$ cat config.mk
export PLATFORM = asap7
export DESIGN_NAME = sop_truth_sweeper
export DESIGN_NICKNAME = d
export VERILOG_FILES = /design/src/rtl/sop_truth_sweeper.sv
export SDC_FILE = /design/constraint.sdc
export NUM_CORES = 1
export LEC_CHECK = 0
export BUFFER_PORTS_ARGS = -buffer_cell BUFx2_ASAP7_75t_R
export CAP_MARGIN = 20
export CORE_MARGIN = 1
export CORE_UTILIZATION = 30
export CORNER = TC
export CTS_CLUSTER_SIZE = 30
export DETAILED_ROUTE_END_ITERATION = 8
export SLEW_MARGIN = 25
export SYNTH_ARGS = -nofsm -noshare
export SYNTH_HDL_FRONTEND = slang
export SYNTH_SLANG_ARGS = --single-unit
$ cat constraint.sdc
# times in ps, capacitances in fF
create_clock -name clk -period 685 [get_ports clk]
set_input_delay 102.75 -clock clk [delete_from_list [all_inputs] [get_ports clk]]
set_output_delay 102.75 -clock clk [all_outputs]
set_load 2 [all_outputs]
$ cat src/rtl/sop_truth_sweeper.sv
// Sweeps all 16 input vectors through the SOP block and captures z1.
// Compares the captured truth table against a golden table.
module sop_truth_sweeper #(
    parameter int unsigned SETTLE   = 2,
    parameter logic [15:0] EXPECTED = 16'hFB8B
) (
    input  logic        clk,
    input  logic        rst_n,
    input  logic        start,
    input  logic        z1,
    output logic        x1,
    output logic        x2,
    output logic        x3,
    output logic        x4,
    output logic        busy,
    output logic        done,
    output logic        pass,
    output logic [15:0] truth,
    output logic [4:0]  mismatch_cnt,
    output logic [3:0]  first_fail
);

    typedef enum logic [1:0] {
        S_IDLE,
        S_SETTLE,
        S_SAMPLE,
        S_DONE
    } state_t;

    localparam logic [3:0] CNT_LAST = 4'(SETTLE - 1);

    state_t      state_q, state_d;
    logic [3:0]  idx_q, idx_d;
    logic [3:0]  cnt_q, cnt_d;
    logic [15:0] truth_q, truth_d;
    logic [4:0]  mcnt_q, mcnt_d;
    logic [3:0]  ff_q, ff_d;
    logic        pass_q, pass_d;

    always_ff @(posedge clk) begin
        if (!rst_n) begin
            state_q <= S_IDLE;
            idx_q   <= '0;
            cnt_q   <= '0;
            truth_q <= '0;
            mcnt_q  <= '0;
            ff_q    <= '0;
            pass_q  <= 1'b0;
        end else begin
            state_q <= state_d;
            idx_q   <= idx_d;
            cnt_q   <= cnt_d;
            truth_q <= truth_d;
            mcnt_q  <= mcnt_d;
            ff_q    <= ff_d;
            pass_q  <= pass_d;
        end
    end

    always_comb begin
        state_d = state_q;
        idx_d   = idx_q;
        cnt_d   = cnt_q;
        truth_d = truth_q;
        mcnt_d  = mcnt_q;
        ff_d    = ff_q;
        pass_d  = pass_q;
        unique case (state_q)
            S_IDLE: begin
                if (start) begin
                    state_d = S_SETTLE;
                    idx_d   = '0;
                    cnt_d   = '0;
                    truth_d = '0;
                    mcnt_d  = '0;
                    ff_d    = '0;
                    pass_d  = 1'b0;
                end
            end
            S_SETTLE: begin
                cnt_d = cnt_q + 4'd1;
                if (cnt_q == CNT_LAST) begin
                    state_d = S_SAMPLE;
                end
            end
            S_SAMPLE: begin
                truth_d[idx_q] = z1;
                if (z1 != EXPECTED[idx_q]) begin
                    mcnt_d = mcnt_q + 5'd1;
                    if (mcnt_q == 5'd0) begin
                        ff_d = idx_q;
                    end
                end
                if (idx_q == 4'd15) begin
                    state_d = S_DONE;
                    // Include the final sample so pass is already valid in DONE
                    pass_d  = (truth_d == EXPECTED);
                end else begin
                    state_d = S_SETTLE;
                    idx_d   = idx_q + 4'd1;
                    cnt_d   = '0;
                end
            end
            S_DONE: begin
                state_d = S_IDLE;
                pass_d  = (truth_q == EXPECTED);
            end
            default: state_d = S_IDLE;
        endcase
    end

    assign {x1, x2, x3, x4} = idx_q;
    assign busy         = (state_q == S_SETTLE) || (state_q == S_SAMPLE);
    assign done         = (state_q == S_DONE);
    assign pass         = pass_q;
    assign truth        = truth_q;
    assign mismatch_cnt = mcnt_q;
    assign first_fail   = ff_q;

endmodule

==> impl_metrics.json, run 1 <==
{
  "outcome": "complete, no violations",
  "cp-end-kind": "output port",
  "cp-start-kind": "flip-flop",
  "die_h_um": 12.7,
  "finalMaxSlewViolations": 0,
  "synth.avg_cell_area_um2": 0.119,
  "num_rows": 39,
  "clockBufferDepth": 2,
  "crit_required_ps": 582,
  "drtAntennaViolNets": 0,
  "route.detailed.drc": 0,
  "synthFlopType": "DFFHQNx1",
  "rsz0062_at_grt": "no",
  "ys_ff_latch": 37,
  "setup_tns_ps": 0,
  "wl_m2_um": 310,
  "postRouteWirelength_um": 767,
  "area_growth_pct": 10.2,
  "antennaDiodeCount": 0,
  "ios": 36,
  "dp_slack_ps": 328,
  "clock-sinks": 37,
  "path_class": "reg -> out",
  "nFillCells": 545,
  "syn_nets": 291,
  "syn_inst": 287,
  "hpwl_um": 552,
  "first_global_vias": 2387,
  "avgViaCountPerCell": 7.03,
  "drive_gt1_share_pct": 33.1,
  "hold_viol_final": 0,
  "synth_area_um2": 34.1,
  "htreeDepth": 2,
  "yosys_warnings": 1,
  "final_net_count": 311,
  "drt_first_pass_iters": 3,
  "cts_tree": "built",
  "final_cell_mix": "BUFx2 (40), INVx1 (38), DFFHQNx1 (37)",
  "tightest_slew_ps": 160,
  "track_usage_pct": 5.77,
  "p_leak_nw": 36.6,
  "power.density_nw_per_um2": 3720,
  "grt_max_degree": 34,
  "coreArea_um2": 111,
  "initial_core_util_pct": 30.6,
  "fin_worst_skew_ps": 6.72,
  "place.port_buffers": 35,
  "setup_slack_ps": 275,
  "ctsHoldBuffers": 0,
  "cp_max_fo": 15,
  "finalSetupViolCount": 0,
  "place_congestion": 0.553,
  "cap_violations": 0,
  "routedWlPerCell_um": 1.99,
  "die_area_um2": 160,
  "synthArstFlopShare_pct": 0,
  "cts_root_buf": "BUFx2",
  "numCtsBuffers": 5,
  "die_x_um": 12.7,
  "min_path_type": "reg -> reg",
  "grt.overflow.total": 0,
  "grt_pass1_wl_mm": 1.20,
  "synth.distinct_cells": 34,
  "slew_headroom_pct": 50.1,
  "cts_setup_buffers": 0,
  "dr_wl_m4_um": 76,
  "clk_pin_slew_ps": 41,
  "clkLatencyLatePin_ps": 58,
  "via_count": 2713,
  "cts_resized": 0,
  "wl_m3_um": 359,
  "drt-initial-drc-count": 66,
  "cp_data_arrival_time_ps": 307,
  "final_common_cell": "BUFx2",
  "fin_crit_sh_pct": 59.9,
  "ir_drop_v": 0.00114,
  "ys_seq_area_share_pct": 31.6,
  "max_freq_mhz": 2440,
  "min_period_ps": 410
}
[logic make-up (layout without fill, tap and decap cells)]
family	Yosys count	count (layout)	synth area share [%]
AND/OR/NAND/NOR	113	113	31.3
AO/OA/AOI/OAI	70	70	22.6
buffers and inverters	64	85	13.1
flip-flops	37	37	31.6
XOR/XNOR	3	3	1.41
[metrics by stage]
stage	cell area, µm²	cells	total power [mW]	hold slack [ps]	utilization, %
floorplan	34.1	287	0.0877	70.7	-
global placement	36.5	378	0.0883	74.0	32.7
detailed placement	36.5	378	0.0884	73.4	32.7
CTS	37.6	386	0.140	72.0	33.7
global route	37.6	386	0.143	74.5	33.7
finish	37.6	386	0.140	71.6	33.7
[critical path, stage by stage, from the launching register on]
cell	delay [ps]
DFFHQNx1	102
INVx5	24
NAND2x1	76
NAND2x1	20
BUFx2	27
[flip-flops by register name, indices dropped and copies added (netlist names), named ones only]
register / flops
mismatch_cnt: 5
cnt_q: 4
pass: 1
truth: 16
state_q: 2
idx_q: 4
first_fail: 4
[where the power goes]
group	switching, mW	leakage, nW	internal (mW)
sequential	0.00254	8.11	0.0649
clock	0.0252	1.52	0.0290
combinational	0.0118	26.9	0.00632
total	0.0395	36.6	0.100
[worst paths after layout]
check	startpoint	endpoint	slack [ps]	cells past startpoint
worst max-delay path	state_q[1]$_SDFFE_PN0P_	busy	275	4
worst min-delay path	truth[0]$_SDFFE_PN0P_	truth[0]$_SDFFE_PN0P_	72	2
worst max register to register	idx_q[1]$_SDFFE_PN0P_	pass$_SDFFE_PN0P_	312	6
worst min register to register	truth[0]$_SDFFE_PN0P_	truth[0]$_SDFFE_PN0P_	72	2
[layer usage]
metal,GRT usage (%),vias up,part of all wire [%]
M1,-,1049,-
M2,13.9,1474,40
M3,10.8,164,47
M4,1.94,26,9.9
M5,1.57,0,2.7
M6,0,0,0
M7,0,-,0
[final cells by class]
class	instances	area (µm²)	area share, %
Clock buffer	7	1.01	2.68
Clock inverter	1	0.117	0.310
Tap cell	78	2.27	6.05
Sequential cell	37	10.8	28.7
Multi-Input combinational cell	186	18.8	50.1
Timing Repair Buffer	35	2.55	6.79
Inverter	42	2.01	5.35
[cells in the mapped netlist (all sizes together), types with 6 or more instances]
cell type   n  area (µm²)
INV        42        2.01
DFFHQN     37        10.8
AND2       25        2.19
BUF        22        2.46
AO21       19        1.66
OA21       17        1.74
AND4       13        1.33
NOR2       13        1.14
OR3        13        1.14
AND3       12        1.05
NAND2      11       0.962
OR4        10        1.02
AO32        9        1.05
AND5        6       0.700
OAI22       6       0.875
OR5         6       0.700
No activity file was read; power rests on OpenSTA's default activity.
==> inputs of run 2 (changes only) <==
==> constraint.sdc (replaced) <==
# times in ps, capacitances in fF
create_clock -name clk -period 410 [get_ports clk]
set_input_delay 61.5 -clock clk [delete_from_list [all_inputs] [get_ports clk]]
set_output_delay 61.5 -clock clk [all_outputs]
set_load 2 [all_outputs]
==> run 2 against run 1 <==
Net effect:
- core utilization shrank 0.21 points
- first-iteration DRC count grew 33%
- setup slack lost 220 ps
- via count down 0.26%
- register-to-register slack lost 260 ps
- clock skew shrank 1.4 ps
- design area shrank 0.62%
- sequential power increased by 68%
- routed wire length unchanged
- die area did not move
- combinational power increased by 71%
- clock power grew 4.4%
- critical path type is now reg -> reg
==> impl_metrics.json, run 2 (synthesis gave the netlist of run 1 again) <==
{
  "cp_data_arrival_time_ps": 397,
  "multi_input_area_um2": 18.8,
  "place_area_um2": 36.7,
  "grt_pass1_wl_mm": 1.20,
  "hpwl_um": 546,
  "p_leak_nw": 36.2,
  "drtAntennaViolNets": 0,
  "power.density_nw_per_um2": 5370,
  "cts_tree": "built",
  "nFillCells": 568,
  "crit_required_ps": 450,
  "numCtsBuffers": 5,
  "drive_gt1_share_pct": 33.8,
  "hold_viol_final": 0,
  "fin_worst_skew_ps": 5.27,
  "final_cell_mix": "BUFx2 (41), INVx1 (38), DFFHQNx1 (37)",
  "tightest_slew_ps": 153,
  "cp-start-kind": "flip-flop",
  "ios": 36,
  "die_x_um": 12.7,
  "place.port_buffers": 35,
  "fin_crit_sh_pct": 87.1,
  "grt.overflow.total": 0,
  "die_h_um": 12.7,
  "initial_core_util_pct": 30.6,
  "routedWlPerCell_um": 1.97,
  "coreArea_um2": 111,
  "final_common_cell": "BUFx2",
  "first_global_vias": 2360,
  "setup_tns_ps": 0,
  "route.detailed.drc": 0,
  "rsz0062_at_grt": "no",
  "place_congestion": 0.566,
  "ctsHoldBuffers": 0,
  "clkLatencyLatePin_ps": 54,
  "clock-sinks": 37,
  "die_area_um2": 160,
  "path_class": "reg -> reg",
  "track_usage_pct": 5.79,
  "cts_root_buf": "BUFx2",
  "cap_violations": 0,
  "area_growth_pct": 9.53,
  "fin_area_um2": 37.4,
  "r2r-start": "idx_q[1]$_SDFFE_PN0P_",
  "final_net_count": 314,
  "min_path_type": "in -> reg",
  "antennaDiodeCount": 0,
  "worstHoldStart": "rst_n",
  "cp-end-kind": "flip-flop",
  "clk_pin_slew_ps": 36,
  "finalMaxSlewViolations": 0,
  "finalSetupViolCount": 0,
  "ir_drop_v": 0.00158,
  "max_freq_mhz": 2800,
  "via_count": 2706,
  "final_util_pct": 33.5,
  "drt-initial-drc-count": 88,
  "outcome": "complete, no violations",
  "grt_max_degree": 34,
  "cts_setup_buffers": 0,
  "cp_max_fo": 16,
  "clockBufferDepth": 2,
  "min_period_ps": 357,
  "largest_reg_flops": 16,
  "num_rows": 39,
  "slew_headroom_pct": 52.2,
  "crit_start": "idx_q[1]$_SDFFE_PN0P_",
  "htreeDepth": 2,
  "drt_first_pass_iters": 4,
  "postRouteWirelength_um": 767,
  "avgViaCountPerCell": 6.96,
  "cts_resized": 0,
  "regArea_um2": 10.8
}
run 2: cell type report:
class                           count  share of cell area [%]
Multi-Input combinational cell    186                    50.4
Sequential cell                    37                    28.9
Timing Repair Buffer               38                    7.53
Tap cell                           78                    6.09
Inverter                           42                    5.39
Clock buffer                        7                    1.48
Clock inverter                      1                   0.195
run 2: metrics by stage:
| stage | setup WS [ps] | hold slack (ps) | power, mW | cells |
|---|---|---|---|---|
| after global placement | 66.0 | 73.1 | 0.149 | 381 |
| after floorplan | 133 | 70.7 | 0.146 | 287 |
| final | 53.0 | 54.2 | 0.201 | 389 |
| after detailed placement | 62.6 | 73.9 | 0.149 | 381 |
| after CTS | 55.6 | 55.8 | 0.202 | 389 |
| after global routing | 43.3 | 57.6 | 0.207 | 389 |
run 2: critical path: stages, from the launching register on:
cell,delay (ps)
DFFHQNx1,104
INVx1,62
OR3x1,49
AND2x2,25
OR5x1,47
OR4x1,39
AOI211x1,15
run 2: path summary, 6_finish.rpt:
kind | slack, ps | endpoint | cells past startpoint
max | 53 | pass$_SDFFE_PN0P_ | 6
max reg2reg | 53 | pass$_SDFFE_PN0P_ | 6
min | 54 | flip-flop | 2
min reg2reg | 72 | truth[0]$_SDFFE_PN0P_ | 2
run 2: report_power, final:
part / total (mW) / internal, mW / switching [mW] / leakage (nW)
clock network: 0.0566 / 0.0202 / 0.0364 / 0.622
registers: 0.113 / 0.108 / 0.00449 / 8.11
logic: 0.0309 / 0.0112 / 0.0198 / 27.4
run 2: routing by layer:
layer  up-vias  global-route usage, %  wire length (µm)
M7           -                      0                 0
M6           0                      0                 0
M5           0                   1.44                17
M4          26                   1.84                72
M3         170                   10.9               369
M2        1455                   14.2               308
M1        1055                      -                 -
==> inputs of run 3 (changes only) <==
--- a/config.mk
+++ b/config.mk
@@ -7,11 +7,13 @@
 export LEC_CHECK = 0
 export BUFFER_PORTS_ARGS = -buffer_cell BUFx2_ASAP7_75t_R
 export CAP_MARGIN = 20
+export CORE_ASPECT_RATIO = 0.9
 export CORE_MARGIN = 1
 export CORE_UTILIZATION = 30
 export CORNER = TC
 export CTS_CLUSTER_SIZE = 30
 export DETAILED_ROUTE_END_ITERATION = 8
+export RECOVER_POWER = 50
 export SLEW_MARGIN = 25
 export SYNTH_ARGS = -nofsm -noshare
 export SYNTH_HDL_FRONTEND = slang
==> run 3 against run 2 <==
Net effect:
- clock skew down 2.0 ps
- final cell count down 1.0%
- sequential power about the same
- maximum frequency down 6.7%
==> impl_metrics.json, run 3 (synthesis gave the netlist of run 1 again) <==
{
  "clock-sinks": 37,
  "max_freq_mhz": 2610,
  "hold_viol_final": 0,
  "cts_tree": "built",
  "finalSetupViolCount": 0,
  "hpwl_um": 547,
  "place.port_buffers": 35,
  "clk_pin_slew_ps": 23,
  "cp-start-kind": "flip-flop",
  "place_area_um2": 36.6,
  "drtAntennaViolNets": 0,
  "cp_max_fo": 15,
  "setup_tns_ps": 0,
  "final_net_count": 314,
  "cp-end-kind": "flip-flop",
  "clkLatencyLatePin_ps": 56,
  "routedWlPerCell_um": 2.00,
  "grt.overflow.total": 0,
  "clkPwrFrac_pct": 31.5,
  "timing.rr.end": "truth[15]$_SDFFE_PN0P_",
  "wl_m2_um": 341,
  "cp_data_arrival_time_ps": 434,
  "route.detailed.drc": 0,
  "intPower_mw": 0.150,
  "min_path_type": "in -> reg",
  "antennaDiodeCount": 0,
  "worstHoldPathCells": 2,
  "via_count": 2697,
  "r2r-start": "state_q[1]$_SDFFE_PN0P_",
  "setup_slack_ps": 27.5,
  "num_rows": 37,
  "grt_pass1_wl_mm": 1.22,
  "fin_area_um2": 37.3,
  "clockBufferDepth": 2,
  "coreArea_um2": 112,
  "cts_resized": 0,
  "power.density_nw_per_um2": 5630,
  "drt-initial-drc-count": 65,
  "rsz0062_at_grt": "no",
  "ctsHoldBuffers": 0,
  "initial_core_util_pct": 30.5,
  "p_sw_mw": 0.0603,
  "tightest_slew_ps": 154,
  "finalMaxSlewViolations": 0,
  "power_frac_seq_pct": 53.9,
  "cts_setup_buffers": 0,
  "drt_first_pass_iters": 3,
  "ios": 36,
  "final_common_cell": "INVx1",
  "r2r_cells": 7,
  "p_comb_share_pct": 14.7,
  "die_h_um": 12.1,
  "first_global_vias": 2412,
  "path_class": "reg -> reg",
  "slew_headroom_pct": 51.9,
  "cap_violations": 0,
  "postRouteWirelength_um": 770,
  "nFillCells": 565,
  "area_growth_pct": 9.36,
  "htreeDepth": 2,
  "worstHoldStart": "rst_n",
  "p_sw_share_pct": 28.7,
  "dr_wl_m4_um": 67,
  "dp_slack_ps": 53.9,
  "wl_m3_um": 344,
  "grt_max_degree": 34,
  "largest_reg_flops": 16,
  "place_congestion": 0.555,
  "drive_gt1_share_pct": 33.4,
  "crit_required_ps": 461,
  "die_x_um": 13.2,
  "crit_start": "state_q[1]$_SDFFE_PN0P_",
  "fin_crit_sh_pct": 93.3,
  "track_usage_pct": 5.81,
  "min_period_ps": 383,
  "fin_worst_skew_ps": 3.31,
  "die_area_um2": 160,
  "numCtsBuffers": 5,
  "avgViaCountPerCell": 7.01,
  "ir_drop_v": 0.00216,
  "cts_root_buf": "BUFx4",
  "p_leak_nw": 36.2,
  "r2r_setup_slack_ps": 27,
  "outcome": "complete, no violations",
  "final_cell_mix": "INVx1 (39), BUFx2 (38), DFFHQNx1 (37)"
}
-- run 3: changes by cell type in the layout (fill, tap and decap cells not counted) --
cell   delta
INVx5     -1
BUFx4     +5
BUFx3     -2
INVx1     +1
BUFx2     -3
-- run 3: routing by layer --
layer | up-vias | share of wire, % | GRT usage, %
M7 | - | 0 | 0
M6 | 0 | 0 | 0
M5 | 0 | 2.1 | 1.33
M4 | 25 | 8.7 | 2.00
M3 | 165 | 45 | 10.3
M2 | 1452 | 44 | 14.8
M1 | 1055 | - | -
-- run 3: power by group through the flow --
stage	Clock [mW]	Combinational, mW	Sequential, mW
after CTS	0.0674	0.0311	0.113
after global routing	0.0709	0.0324	0.113
after detailed placement	0	0.0310	0.118
after global placement	0	0.0310	0.118
final	0.0661	0.0308	0.113
after floorplan	0	0.0317	0.115
-- run 3: through the flow --
stage | utilization (%) | hold slack [ps] | cells | power, mW
global route | 33.4 | 60.4 | 385 | 0.217
CTS | 33.5 | 58.0 | 385 | 0.212
floorplan | - | 70.7 | 287 | 0.146
finish | 33.4 | 57.6 | 385 | 0.210
global placement | 32.8 | 72.9 | 377 | 0.149
detailed placement | 32.8 | 73.5 | 377 | 0.149
-- run 3: layout make-up --
type / count / area [µm²] / share of cell area, %
Clock inverter: 1 / 0.0729 / 0.195
Tap cell: 74 / 2.16 / 5.79
Sequential cell: 37 / 10.8 / 28.9
Inverter: 42 / 1.95 / 5.24
Clock buffer: 7 / 0.700 / 1.88
Timing Repair Buffer: 38 / 2.78 / 7.47
Multi-Input combinational cell: 186 / 18.8 / 50.5
-- run 3: how the worst max path moves through the flow --
stage,endpoint,cells past startpoint,slack [ps]
floorplan,pass$_SDFFE_PN0P_,7,133
global placement,pass$_SDFFE_PN0P_,6,60
detailed placement,pass$_SDFFE_PN0P_,6,54
CTS,pass$_SDFFE_PN0P_,6,49
global route,truth[15]$_SDFFE_PN0P_,7,19
finish,truth[15]$_SDFFE_PN0P_,7,27
-- run 3: critical path: stages (launching register included) --
cell and delay (ps):
DFFHQNx1 90, INVx1 62, OA21x2 47, BUFx2 53, INVx1 43, AO21x1 30
AO32x1 29, AND2x2 20
